### src/rtl/sram_pkg.sv
// rtl/sram_pkg.sv - shared types, defaults and helpers for the SRAM request controller
package sram_pkg;

    typedef enum logic [1:0] {
        IDLE  = 2'd0,
        WRITE = 2'd1,
        READ  = 2'd2,
        RESP  = 2'd3
    } sram_ctrl_state_t;

    localparam int SRAM_WIDTH      = 16;
    localparam int SRAM_DEPTH      = 1024;
    localparam int SRAM_RD_LATENCY = 2;

    function automatic int addr_w(input int depth);
        return $clog2(depth);
    endfunction

endpackage

### src/rtl/sram_req_ctrl.sv
// rtl/sram_req_ctrl.sv - single-outstanding request/response front-end for the banked SRAM
module sram_req_ctrl
    import sram_pkg::*;
#(
    parameter int WIDTH      = SRAM_WIDTH,
    parameter int DEPTH      = SRAM_DEPTH,
    parameter int RD_LATENCY = SRAM_RD_LATENCY,
    localparam int AW        = addr_w(DEPTH)
) (
    input  logic             clk,
    input  logic             rstn,
    input  logic             req_valid,
    output logic             req_ready,
    input  logic             req_we,
    input  logic [AW-1:0]    req_addr,
    input  logic [WIDTH-1:0] req_wdata,
    output logic             rsp_valid,
    input  logic             rsp_ready,
    output logic [WIDTH-1:0] rsp_rdata,
    output logic             mem_wren,
    output logic             mem_rden,
    output logic [AW-1:0]    mem_addr,
    output logic [WIDTH-1:0] mem_wdata,
    input  logic [WIDTH-1:0] mem_rd_data
);

    // Counter is wide enough for the full 1..15 latency range.
    localparam logic [3:0] LAT_LAST = 4'(RD_LATENCY - 1);

    sram_ctrl_state_t state, state_nxt;

    logic [3:0]       lat_cnt, lat_cnt_nxt;
    logic             mem_wren_nxt;
    logic             mem_rden_nxt;
    logic [AW-1:0]    mem_addr_nxt;
    logic [WIDTH-1:0] mem_wdata_nxt;
    logic             rsp_valid_nxt;
    logic [WIDTH-1:0] rsp_rdata_nxt;

    // Acceptance depends only on the current state, so a request raised during
    // the RESP->IDLE cycle waits one more cycle.
    assign req_ready = (state == IDLE) && rstn;

    // State register.
    always_ff @(posedge clk) begin
        if (!rstn) begin
            state <= IDLE;
        end else begin
            state <= state_nxt;
        end
    end

    // Next-state decode.
    always_comb begin
        state_nxt = state;
        case (state)
            IDLE: begin
                if (req_valid) begin
                    state_nxt = req_we ? WRITE : READ;
                end
            end
            WRITE: state_nxt = IDLE;
            READ: begin
                if (lat_cnt == LAT_LAST) begin
                    state_nxt = RESP;
                end
            end
            RESP: begin
                if (rsp_ready) begin
                    state_nxt = IDLE;
                end
            end
            default: state_nxt = IDLE;
        endcase
    end

    // Next values of the registered outputs; strobes default low, data holds.
    always_comb begin
        mem_wren_nxt  = 1'b0;
        mem_rden_nxt  = 1'b0;
        mem_addr_nxt  = mem_addr;
        mem_wdata_nxt = mem_wdata;
        rsp_valid_nxt = rsp_valid;
        rsp_rdata_nxt = rsp_rdata;
        lat_cnt_nxt   = lat_cnt;
        case (state)
            IDLE: begin
                if (req_valid) begin
                    mem_addr_nxt  = req_addr;
                    mem_wdata_nxt = req_wdata;
                    if (req_we) begin
                        mem_wren_nxt = 1'b1;
                    end else begin
                        mem_rden_nxt = 1'b1;
                        lat_cnt_nxt  = 4'd0;
                    end
                end
            end
            WRITE: begin
                mem_wren_nxt = 1'b0;
            end
            READ: begin
                if (lat_cnt == LAT_LAST) begin
                    rsp_rdata_nxt = mem_rd_data;
                    rsp_valid_nxt = 1'b1;
                end else begin
                    mem_rden_nxt = 1'b1;
                end
                lat_cnt_nxt = lat_cnt + 4'd1;
            end
            RESP: begin
                if (rsp_ready) begin
                    rsp_valid_nxt = 1'b0;
                end
            end
            default: begin
                mem_wren_nxt = 1'b0;
            end
        endcase
    end

    // Output and counter registers; reset abandons any in-flight transaction.
    always_ff @(posedge clk) begin
        if (!rstn) begin
            mem_wren  <= 1'b0;
            mem_rden  <= 1'b0;
            mem_addr  <= '0;
            mem_wdata <= '0;
            rsp_valid <= 1'b0;
            rsp_rdata <= '0;
            lat_cnt   <= 4'd0;
        end else begin
            mem_wren  <= mem_wren_nxt;
            mem_rden  <= mem_rden_nxt;
            mem_addr  <= mem_addr_nxt;
            mem_wdata <= mem_wdata_nxt;
            rsp_valid <= rsp_valid_nxt;
            rsp_rdata <= rsp_rdata_nxt;
            lat_cnt   <= lat_cnt_nxt;
        end
    end

endmodule

### config.mk
export PLATFORM = ihp-sg13g2
export DESIGN_NAME = sram_req_ctrl
export DESIGN_NICKNAME = d
export VERILOG_FILES = /design/src/rtl/sram_pkg.sv /design/src/rtl/sram_req_ctrl.sv
export SDC_FILE = /design/constraint.sdc
export NUM_CORES = 1
export LEC_CHECK = 0
export BUFFER_PORTS_ARGS = -buffer_cell sg13g2_buf_2
export CORE_MARGIN = 20
export CORE_UTILIZATION = 42
export CTS_CLUSTER_SIZE = 4
export DETAILED_ROUTE_END_ITERATION = 6
export PLACE_DENSITY = 0.78
export RECOVER_POWER = 25
export SLEW_MARGIN = 20
export SYNTH_ARGS = -nofsm -noshare
export SYNTH_HDL_FRONTEND = slang
export SYNTH_SLANG_ARGS = --single-unit
### constraint.sdc
create_clock -name clk -period 1.1 [get_ports clk]
set_input_delay 0.11 -clock clk [delete_from_list [all_inputs] [get_ports clk]]
set_output_delay 0.11 -clock clk [all_outputs]
set_load 0.02 [all_outputs]
---- Word-level counts from Yosys, hierarchy flattened ----
Index checks and enable logic that the tools add are counted.
operators by class
  $add $sub $neg .......................... 1
  equal/unequal tests ..................... 8
  muxes and demuxes ....................... 16
  reduce and logical (&&, ||, !) cells .... 10
operator list
  cell                   number
  $reduce_and A3 Y1      4
  $mux W2                4
  $mux W4                2
  $ne A2 B2 Y1 const B   4
  $pmux W2 S4            1
  $pmux W4 S2            1
  $mux W1                6
  $add A4 B1 Y4 const B  1
  $eq A2 B2 Y1 const B   2
  $eq A4 B1 Y1 const B   1
  $pmux W1 S2            2
  $reduce_and A2 Y1      2
  $reduce_bool A2 Y1     2
  $eq A2 B1 Y1 const B   1
  $logic_not A2 Y1       1
  $logic_and A1 B1 Y1    1
storage, ports and cells
  bits in registers ....................... 51
  input port bits ......................... 47
  output and inout port bits .............. 46
  word-level logic and storage cells ...... 43

---- Depth between registers and ports, before layout ----
Gate-level depths: netlist (run 1).
  depth after elaboration ................. 3
  mapped depth ............................ 7
  gate-level depth less buffers ........... 4

---- Worst setup path before layout (run 1) ----
Ideal clock, no wire load.
  path type ............................... register to register
  from .................................... register state[1]
  to ...................................... register rsp_rdata[10]
  setup time .............................. 0.117 ns
  arrival time ............................ 0.876 ns
  required time ........................... 0.983 ns
  slack ................................... 0.108 ns
  stages on the path, launching flop included .. 8
  buffers on the path ..................... 3
  clock period less this slack ............ 0.992 ns
  cells stage by stage .................... dfrbpq_1 buf_8 nor2b_2 nand3_1 buf_4 buf_8 mux2_1 and2_1
between the ends
  cells in the longest elaborated chain, start to end .. 2
ends and longest elaborated chain
  item                                line                  text
  start: declaration                  sram_req_ctrl.sv:30   sram_ctrl_state_t state, state_nxt;
  start signal: assignment            sram_req_ctrl.sv:49   state <= state_nxt;
  $eq A2 B2 Y1                        sram_req_ctrl.sv:86   case (state)
  $reduce_and A2 Y1 (no source line)  -
  end signal: assignment              sram_req_ctrl.sv:138  rsp_rdata <= rsp_rdata_nxt;
  end: declaration                    sram_req_ctrl.sv:19   output logic [WIDTH-1:0] rsp_rdata,
Every way passes these cells.
A chain may end at the register's enable or synchronous reset.

---- Worst setup path in the final report (run 1) ----
  from .................................... register state[1]
  to ...................................... register rsp_rdata[1]
Same word-level chain as after synthesis.

==> results.cfg, run 1 <==
[status]
outcome = finished, final reports clean

[cts]
tritoncts = done
ctsLongestPathBuffers = 2
numCtsBuffers = 9
cts.sinks = 51
cts_max_level = 3
cts.clk_slew.worst_paths_ps = 50
cts_hold_buffers = 0
ctsRootBufferMaster = buf_4
insertion_delay_ps = 230

[placement]
detailed_place_hpwl_um = 7030
dpl.cell_count = 370
place.gp.congestion = 0.503
portBuffers = 92

[die]
die_h_um = 139
start_util = 0.441
rows = 25
fp.coreArea_um2 = 9340
fp.dieArea_um2 = 19300
tap_cells = 0
ios = 93
die_x_um = 139

[yosys]
synth.yosys.seq_area_share = 0.606
avgSynthCellArea_um2 = 18.8
synth.distinct_cells = 21
synth_area_leaders = dfrbpq_1 (61%), a21oi_1 (7.7%), mux2_1 (7.0%), nand2b_1 (5.9%), nand2_1 (4.9%)
ys_warn_count = 1
syn_inst = 219
ys_ff_latch = 51
syn_area_um2 = 4120
synth_top_area_share = 0.606
yosys.area.top_type = dfrbpq_1

[job]
drv_cap = 0

[timing]
hold_viol = 0
worst_slew_pin_slew_ps = 258
period_needed_ps = 1020
drv_slew = 0
relSlewSlack = 0.897
skew_ps = 4.21
min_period_over_period = 0.931
rsz0062_at_grt = yes
clock.fmax_mhz = 977
finalHoldWorstSlack_ps = 48.8
setup_violations = 0
drv_fanout = 0

[worst_setup_path]
cp_max_fo = 6
crit_path_end_kind = register
required_ps = 1210
cp_data_arrival_time_ps = 1140
start_kind = register
critPathKind = register to register

[grt]
overflow = 0
antenna_found_initial = 0
track_usage = 0.0611
grt_pass1_vias = 1929
grt_max_degree = 9
grt_pass1_wl_um = 13100

[layout]
drive_gt1_frac = 0.229
mostFrequentLayoutCell = buf_2
diodes = 0
area_delta_synth_final_pct = 33.5
final_cell_mix = buf_2 (75), dfrbpq_1 (51), tiehi (51)
fin_cells = 385
nNetsFinal = 429

[power]
vdd_drop_max_v = 0.00593
seqPwrFrac = 0.710
cellLeakagePower_nw = 259
p_total_mw = 3.70
clkPwrFrac = 0.191
switchingPower_mw = 0.610
switching_share = 0.165
p_comb_frac = 0.099
intPower_mw = 3.08
p_per_area_nw_per_um2 = 672

[routing]
drt-wirelength-per-cell_um = 21.7
viasPerCell = 4.78
antenna_left = 0
wl_metal2_um = 5470
vias = 1842
firstDrtPassIters = 4
wl_um = 8350
wl_metal4_um = 70
remaining_drc_errors = 0
drt_iter0_drc = 76
wl_metal3_um = 2820

[hold_path]
hold_class = input pin to register
## what timing repair did
| action | CTS | global route |
|---|---|---|
| endpoints found under the hold margin | 0 | 0 |
| endpoints found under the setup margin | 0 | 36 |
| gates resized for setup | 0 | 4 |
| setup buffers | 0 | 1 |
## layer usage
layer	global-route usage	share of wire
Metal5	0	0
Metal4	0	0.0084
Metal2	0.181	0.65
Metal3	0.0765	0.34
## layout make-up
type                            count  area, um^2
Inverter                            5        27.2
Multi-Input combinational cell    148        1450
Fill cell                         540        3840
Tie cell                           51         370
Timing Repair Buffer              116        1000
Clock buffer                        9         131
Clock inverter                      5        27.2
Sequential cell                    51        2500
## kinds of logic after synthesis
logic type / count (synthesis) / synth area share
other: 1 / 0.00176
multiplexers: 16 / 0.0705
flip-flops: 51 / 0.606
buffers and inverters: 19 / 0.0414
AND/OR/NAND/NOR: 91 / 0.187
XOR/XNOR: 1 / 0.00352
AO/OA/AOI/OAI: 40 / 0.0894
## power groups by stage
stage	combinational, mW	clock, mW	sequential [mW]
global placement	0.367	0	2.66
floorplan	0.171	0	2.70
finish	0.366	0.704	2.62
CTS	0.375	0.735	2.62
detailed placement	0.374	0	2.66
global route	0.405	0.795	2.63
## critical path, cell delays in order (launching register included)
cell and delay [ps]:
dfrbpq_1 230, nor2b_2 140, nand3_1 140, buf_2 160
mux2_1 150, and2_1 90
## Yosys cell counts (all sizes together)
cell / number
buf: 14
nor2b: 4
nor2: 8
and2: 17
nand2b: 27
nand2: 28
tiehi: 1
mux2: 16
nand3: 2
nor3: 3
inv: 5
dfrbpq: 51
a22oi: 3
xnor2: 1
o21ai: 2
and3: 2
a21oi: 35
## flip-flops by register name, indices dropped and copies added, names as in the netlist
register   count
rsp_valid      1
mem_wren       1
rsp_rdata     16
mem_wdata     16
mem_rden       1
lat_cnt        4
mem_addr      10
state          2
## worst paths after layout
kind / startpoint / endpoint / slack [ps] / cells after the start
max reg2reg: state[1] / rsp_rdata[1] / 80 / 5
max: state[1] / rsp_rdata[1] / 80 / 5
min: req_wdata[13] / mem_wdata[13] / 50 / 3
min reg2reg: lat_cnt[3] / lat_cnt[3] / 290 / 1
## through the flow
step / worst slack (ps) / TNS [ps] / util / cell area (um^2)
after floorplan: 108 / 0 / - / 4480
after global placement: 70.3 / 0 / 0.574 / 5370
after detailed placement: 6.57 / 0 / 0.574 / 5370
after CTS: 7.78 / 0 / 0.591 / 5520
after global routing: -2.85 / -3.19 / 0.589 / 5500
final: 76.3 / 0 / 0.589 / 5500
No activity file was read; power rests on OpenSTA's default activity.
==> run 2, diff against run 1 <==
Settings changed: CORE_ASPECT_RATIO set to 1.75.
==> run 2 against run 1 <==
  * Via count fell by 2.9%
  * Critical path depth rose by 1
  * Clock-buffer cell count did not move
  * Clock skew barely moved
  * Sequential power barely moved
  * Fmax rose by 3.1%
  * Largest cell class unchanged
  * Largest power group unchanged
==> results.cfg, run 2 (synthesis gave the netlist of run 1 again) <==
[timing]
worst_slew_pin_slew_ps = 235
skew_ps = 3.88
min_period_over_period = 0.903
clock.fmax_mhz = 1010
period_needed_ps = 993
rsz0062_at_grt = no
setup_violations = 0
hold_viol = 0
setup_tns_ps = 0
relSlewSlack = 0.906
drv_fanout = 0
drv_slew = 0

[worst_setup_path]
required_ps = 1210
cp_data_arrival_time_ps = 1110
reg2reg_slack_ps = 110
cp_slowest_cell = dfrbpq_2
critPathMaxStageDelay_ps = 210
rr_endpoint = rsp_rdata[14]
regToRegStartpoint = state[1]
cp_max_fo = 8
start_kind = register
r2r_cells = 6
critPathKind = register to register
worst-path-buf-inv = 2
critical_path.top_delay_family = simple AND/OR/NAND/NOR gates
crit_path_end_kind = register
path_cells = nor2b_2, nand3_1, buf_4, buf_8, mux2_1, and2_1

[layout]
mostFrequentLayoutCell = buf_2
final_core_util = 0.606
diodes = 0
top_regs = mem_wdata: 16 flops, rsp_rdata: 16 flops, mem_addr: 10 flops
postLayoutCellArea_um2 = 5630
drive_gt1_frac = 0.233
final_cell_mix = buf_2 (68), tiehi (51), dfrbpq_1 (50)
nNetsFinal = 431
area_delta_synth_final_pct = 36.5

[grt]
grt_pass1_vias = 1889
metal3_usage = 0.0887
track_usage = 0.0588
globalRoutemetal2Util = 0.153
grt_max_degree = 9
antenna_found_initial = 0
overflow = 0
top_usage_layer = Metal2
grt_util_metal4 = 0
grt_pass1_wl_um = 12300

[die]
fp.coreArea_um2 = 9280
die_x_um = 115
start_util = 0.444
fp.dieArea_um2 = 19600
ios = 93
rows = 33
tap_cells = 0
die_h_um = 171

[routing]
drt_iter0_drc = 48
vias = 1788
wl_um = 8150
viasPerCell = 4.62
antenna_left = 0
remaining_drc_errors = 0
drt-wirelength-per-cell_um = 21.0
firstDrtPassIters = 4

[job]
drv_cap = 0

[cts]
cts.sinks = 51
cts_hold_buffers = 0
ctsLongestPathBuffers = 2
numCtsBuffers = 9
insertion_delay_ps = 230
cts.clk_slew.worst_paths_ps = 50
cts_max_level = 3
ctsRootBufferMaster = buf_4
tritoncts = done

[placement]
placed_area_um2 = 5500
portBuffers = 92
place.gp.congestion = 0.554
detailed_place_hpwl_um = 6960

[power]
cellLeakagePower_nw = 257
vdd_drop_max_v = 0.00708
p_per_area_nw_per_um2 = 662

[status]
outcome = finished, final reports clean

[hold_path]
holdCritStartpoint = req_addr[1]
hold_end = mem_addr[1]
min_path_cells = 3
hold_class = input pin to register
run 2: changes by cell type in the layout (fill, tap and decap cells not counted):
cell      delta
buf_8        +7
buf_4        +1
buf_1        +1
buf_2        -7
dfrbpq_1     -1
dfrbpq_2     +1
run 2: final cells by class:
cell class / count / area [um^2]
clock buffers: 9 / 131
multi-input cells: 148 / 1450
tie cells: 51 / 370
inverters: 5 / 27.2
fillers: 512 / 3650
repair buffers: 118 / 1120
flip-flops and latches: 51 / 2500
clock inverters: 5 / 27.2
run 2: worst max-delay path by stage:
| stage | start | to | slack [ps] | depth (start not counted) |
|---|---|---|---|---|
| after floorplan | state[1] | rsp_rdata[10] | 110 | 7 |
| after global placement | state[1] | rsp_rdata[2] | 110 | 6 |
| after detailed placement | state[1] | rsp_rdata[14] | 70 | 6 |
| after CTS | state[1] | rsp_rdata[14] | 50 | 6 |
| after global routing | state[1] | rsp_rdata[2] | 20 | 6 |
| final | state[1] | rsp_rdata[14] | 110 | 6 |
run 2: worst min-delay path: cells and delay by family:
family | cells | cell delay (ps)
buffers and inverters | 1 | 60
AOI/OAI and AO/OA | 1 | 50
and+or+nand+nor | 1 | 30
run 2: stage by stage:
stage	total power, mW	setup slack (ps)	cells	hold slack, ps
global placement	3.06	107	372	278
global route	3.86	16.6	387	21.9
detailed placement	3.07	65.6	372	284
CTS	3.76	48.5	386	31.5
finish	3.73	107	387	43.9
floorplan	2.87	108	269	200
run 2: timing repair:
item,4_1_cts,5_1_grt
setup buffers,0,1
endpoints found under the hold margin,0,0
gates resized for setup,0,2
setup endpoints to repair,0,15
run 2: routing by layer:
metal   wire, um  part of all wire
Metal5         0                 0
Metal4        63            0.0077
Metal3      3450              0.42
Metal2      4630              0.57
run 2: power by group:
part | switching, mW | total (mW) | internal, mW
Clock | 0.390 | 0.705 | 0.315
Combinational | 0.196 | 0.395 | 0.199
Sequential | 0.0262 | 2.63 | 2.60
Total | 0.612 | 3.73 | 3.11
==> run 3, diff against run 2 <==
Settings changed: CORE_UTILIZATION 42 to 40, PLACE_DENSITY 0.78 to 0.75.
==> run 3 against run 2 <==
  * Clock-buffer cell count unchanged
  * Register-to-register slack about the same
  * Cell count decreased by 0.26%
  * Combinational power decreased by 4%
  * Wire length increased by 5.2%
  * First-iteration DRC count increased by 50%
  * Utilization decreased by 3.9 points
  * Sequential share of layout area increased by 0.45 points
  * Critical path depth unchanged
  * Fmax increased by 0.43%
  * Largest power group unchanged
  * Power about the same
==> results.cfg, run 3 (synthesis gave the netlist of run 1 again) <==
[status]
outcome = finished, final reports clean

[grt]
antenna_found_initial = 0
track_usage = 0.0601
overflow = 0
grt_max_degree = 9
grt_pass1_wl_um = 13300
grt_pass1_vias = 1961

[hold_path]
hold_class = input pin to register
holdCritStartpoint = req_wdata[6]
min_path_cells = 3

[cts]
cts_max_level = 3
insertion_delay_ps = 240
cts.sinks = 51
ctsLongestPathBuffers = 2
ctsRootBufferMaster = buf_4
cts.clk_slew.worst_paths_ps = 50
numCtsBuffers = 9
tritoncts = done

[worst_setup_path]
crit_cells = 6
critical_path.top_delay_family = simple AND/OR/NAND/NOR gates
regToRegStartpoint = state[0]
cp_max_fo = 7
worst-path-buf-inv = 2
setup.worst_path.start = state[0]
cp_common_cell = buf_4
cp_slowest_cell = dfrbpq_1
required_ps = 1220
r2r_cells = 6
critPathMaxStageDelay_ps = 250
cp_data_arrival_time_ps = 1100
start_kind = register
path_cells = nor2b_2, nand3_1, buf_4, buf_4, mux2_1, and2_1
critPathKind = register to register
crit_path_end_kind = register

[placement]
detailed_place_hpwl_um = 7130
portBuffers = 92
placed_area_um2 = 5430
place.gp.congestion = 0.551

[layout]
regArea_um2 = 2500
top_regs = mem_wdata: 16 flops, rsp_rdata: 16 flops, mem_addr: 10 flops
final_cell_mix = buf_2 (74), dfrbpq_1 (51), tiehi (51)
postLayoutCellArea_um2 = 5570
area_delta_synth_final_pct = 35.1
mostFrequentLayoutCell = buf_2
drive_gt1_frac = 0.238
multi_input_area_um2 = 1450
nNetsFinal = 430
fillCellCount = 560
diodes = 0

[timing]
drv_fanout = 0
min_period_over_period = 0.899
period_needed_ps = 989
relSlewSlack = 0.901
skew_ps = 6.42
rsz0062_at_grt = no
clock.fmax_mhz = 1010
setup_violations = 0
worst_slew_pin_slew_ps = 248
hold_viol = 0
setup_tns_ps = 0
drv_slew = 0

[routing]
drt_iter0_drc = 72
firstDrtPassIters = 4
remaining_drc_errors = 0
antenna_left = 0
drt-wirelength-per-cell_um = 22.2
wl_um = 8570
vias = 1825
viasPerCell = 4.73

[power]
vdd_drop_max_v = 0.00389
clkPwrFrac = 0.193
seqPwrFrac = 0.704
p_per_area_nw_per_um2 = 670
switching_share = 0.169
cellLeakagePower_nw = 290
p_comb_frac = 0.102
intPower_mw = 3.10
switchingPower_mw = 0.629

[die]
rows = 34
fp.coreArea_um2 = 9810
die_h_um = 174
ios = 93
start_util = 0.420
tap_cells = 0
fp.dieArea_um2 = 20300
die_x_um = 117

[job]
drv_cap = 0
[run 3: cell type report]
cell class                 count  share of cell area
tie                           51              0.0665
inverter                       5             0.00489
clock inverter                 5             0.00489
multi-input combinational    148               0.260
timing repair buffer         117               0.191
sequential                    51               0.449
clock buffer                   9              0.0235
[run 3: stage by stage]
| stage | hold WS [ps] | util | instances | total power, mW | setup WS, ps |
|---|---|---|---|---|---|
| floorplan | 200 | - | 269 | 2.87 | 108 |
| global placement | 276 | 0.553 | 371 | 3.04 | 53.4 |
| detailed placement | 281 | 0.553 | 371 | 3.05 | 41.3 |
| CTS | 31.6 | 0.570 | 385 | 3.76 | 29.0 |
| global route | 22.3 | 0.568 | 386 | 3.86 | 12.4 |
| finish | 40.6 | 0.568 | 386 | 3.73 | 111 |
[run 3: power groups by stage]
| stage | combinational (mW) | sequential (mW) | clock, mW |
|---|---|---|---|
| final | 0.381 | 2.62 | 0.721 |
| after global routing | 0.422 | 2.63 | 0.814 |
| after CTS | 0.389 | 2.62 | 0.750 |
| after detailed placement | 0.388 | 2.66 | 0 |
| after global placement | 0.382 | 2.66 | 0 |
| after floorplan | 0.171 | 2.70 | 0 |
[run 3: timing repair]
| item | 4_1_cts | 5_1_grt |
|---|---|---|
| resized for setup | 0 | 3 |
| setup buffers | 0 | 1 |
| endpoints found under the setup margin | 0 | 40 |
| hold buffers | 0 | 0 |
[run 3: worst paths after layout]
path	slack (ps)	to
min	40	mem_wdata[6]
max	110	rsp_rdata[15]
max reg2reg	110	rsp_rdata[15]
min reg2reg	290	lat_cnt[3]
[run 3: worst min-delay path, stage by stage]
cell	delay, ps
buf_2	60
nand2_1	30
a21oi_1	40
[run 3: per-layer routing]
metal | wire [um] | vias to the layer above | track usage
Metal1 | - | 1039 | -
Metal2 | 5000 | 765 | 0.163
Metal3 | 3500 | 21 | 0.0868
Metal4 | 66 | 0 | 0
Metal5 | 0 | - | 0
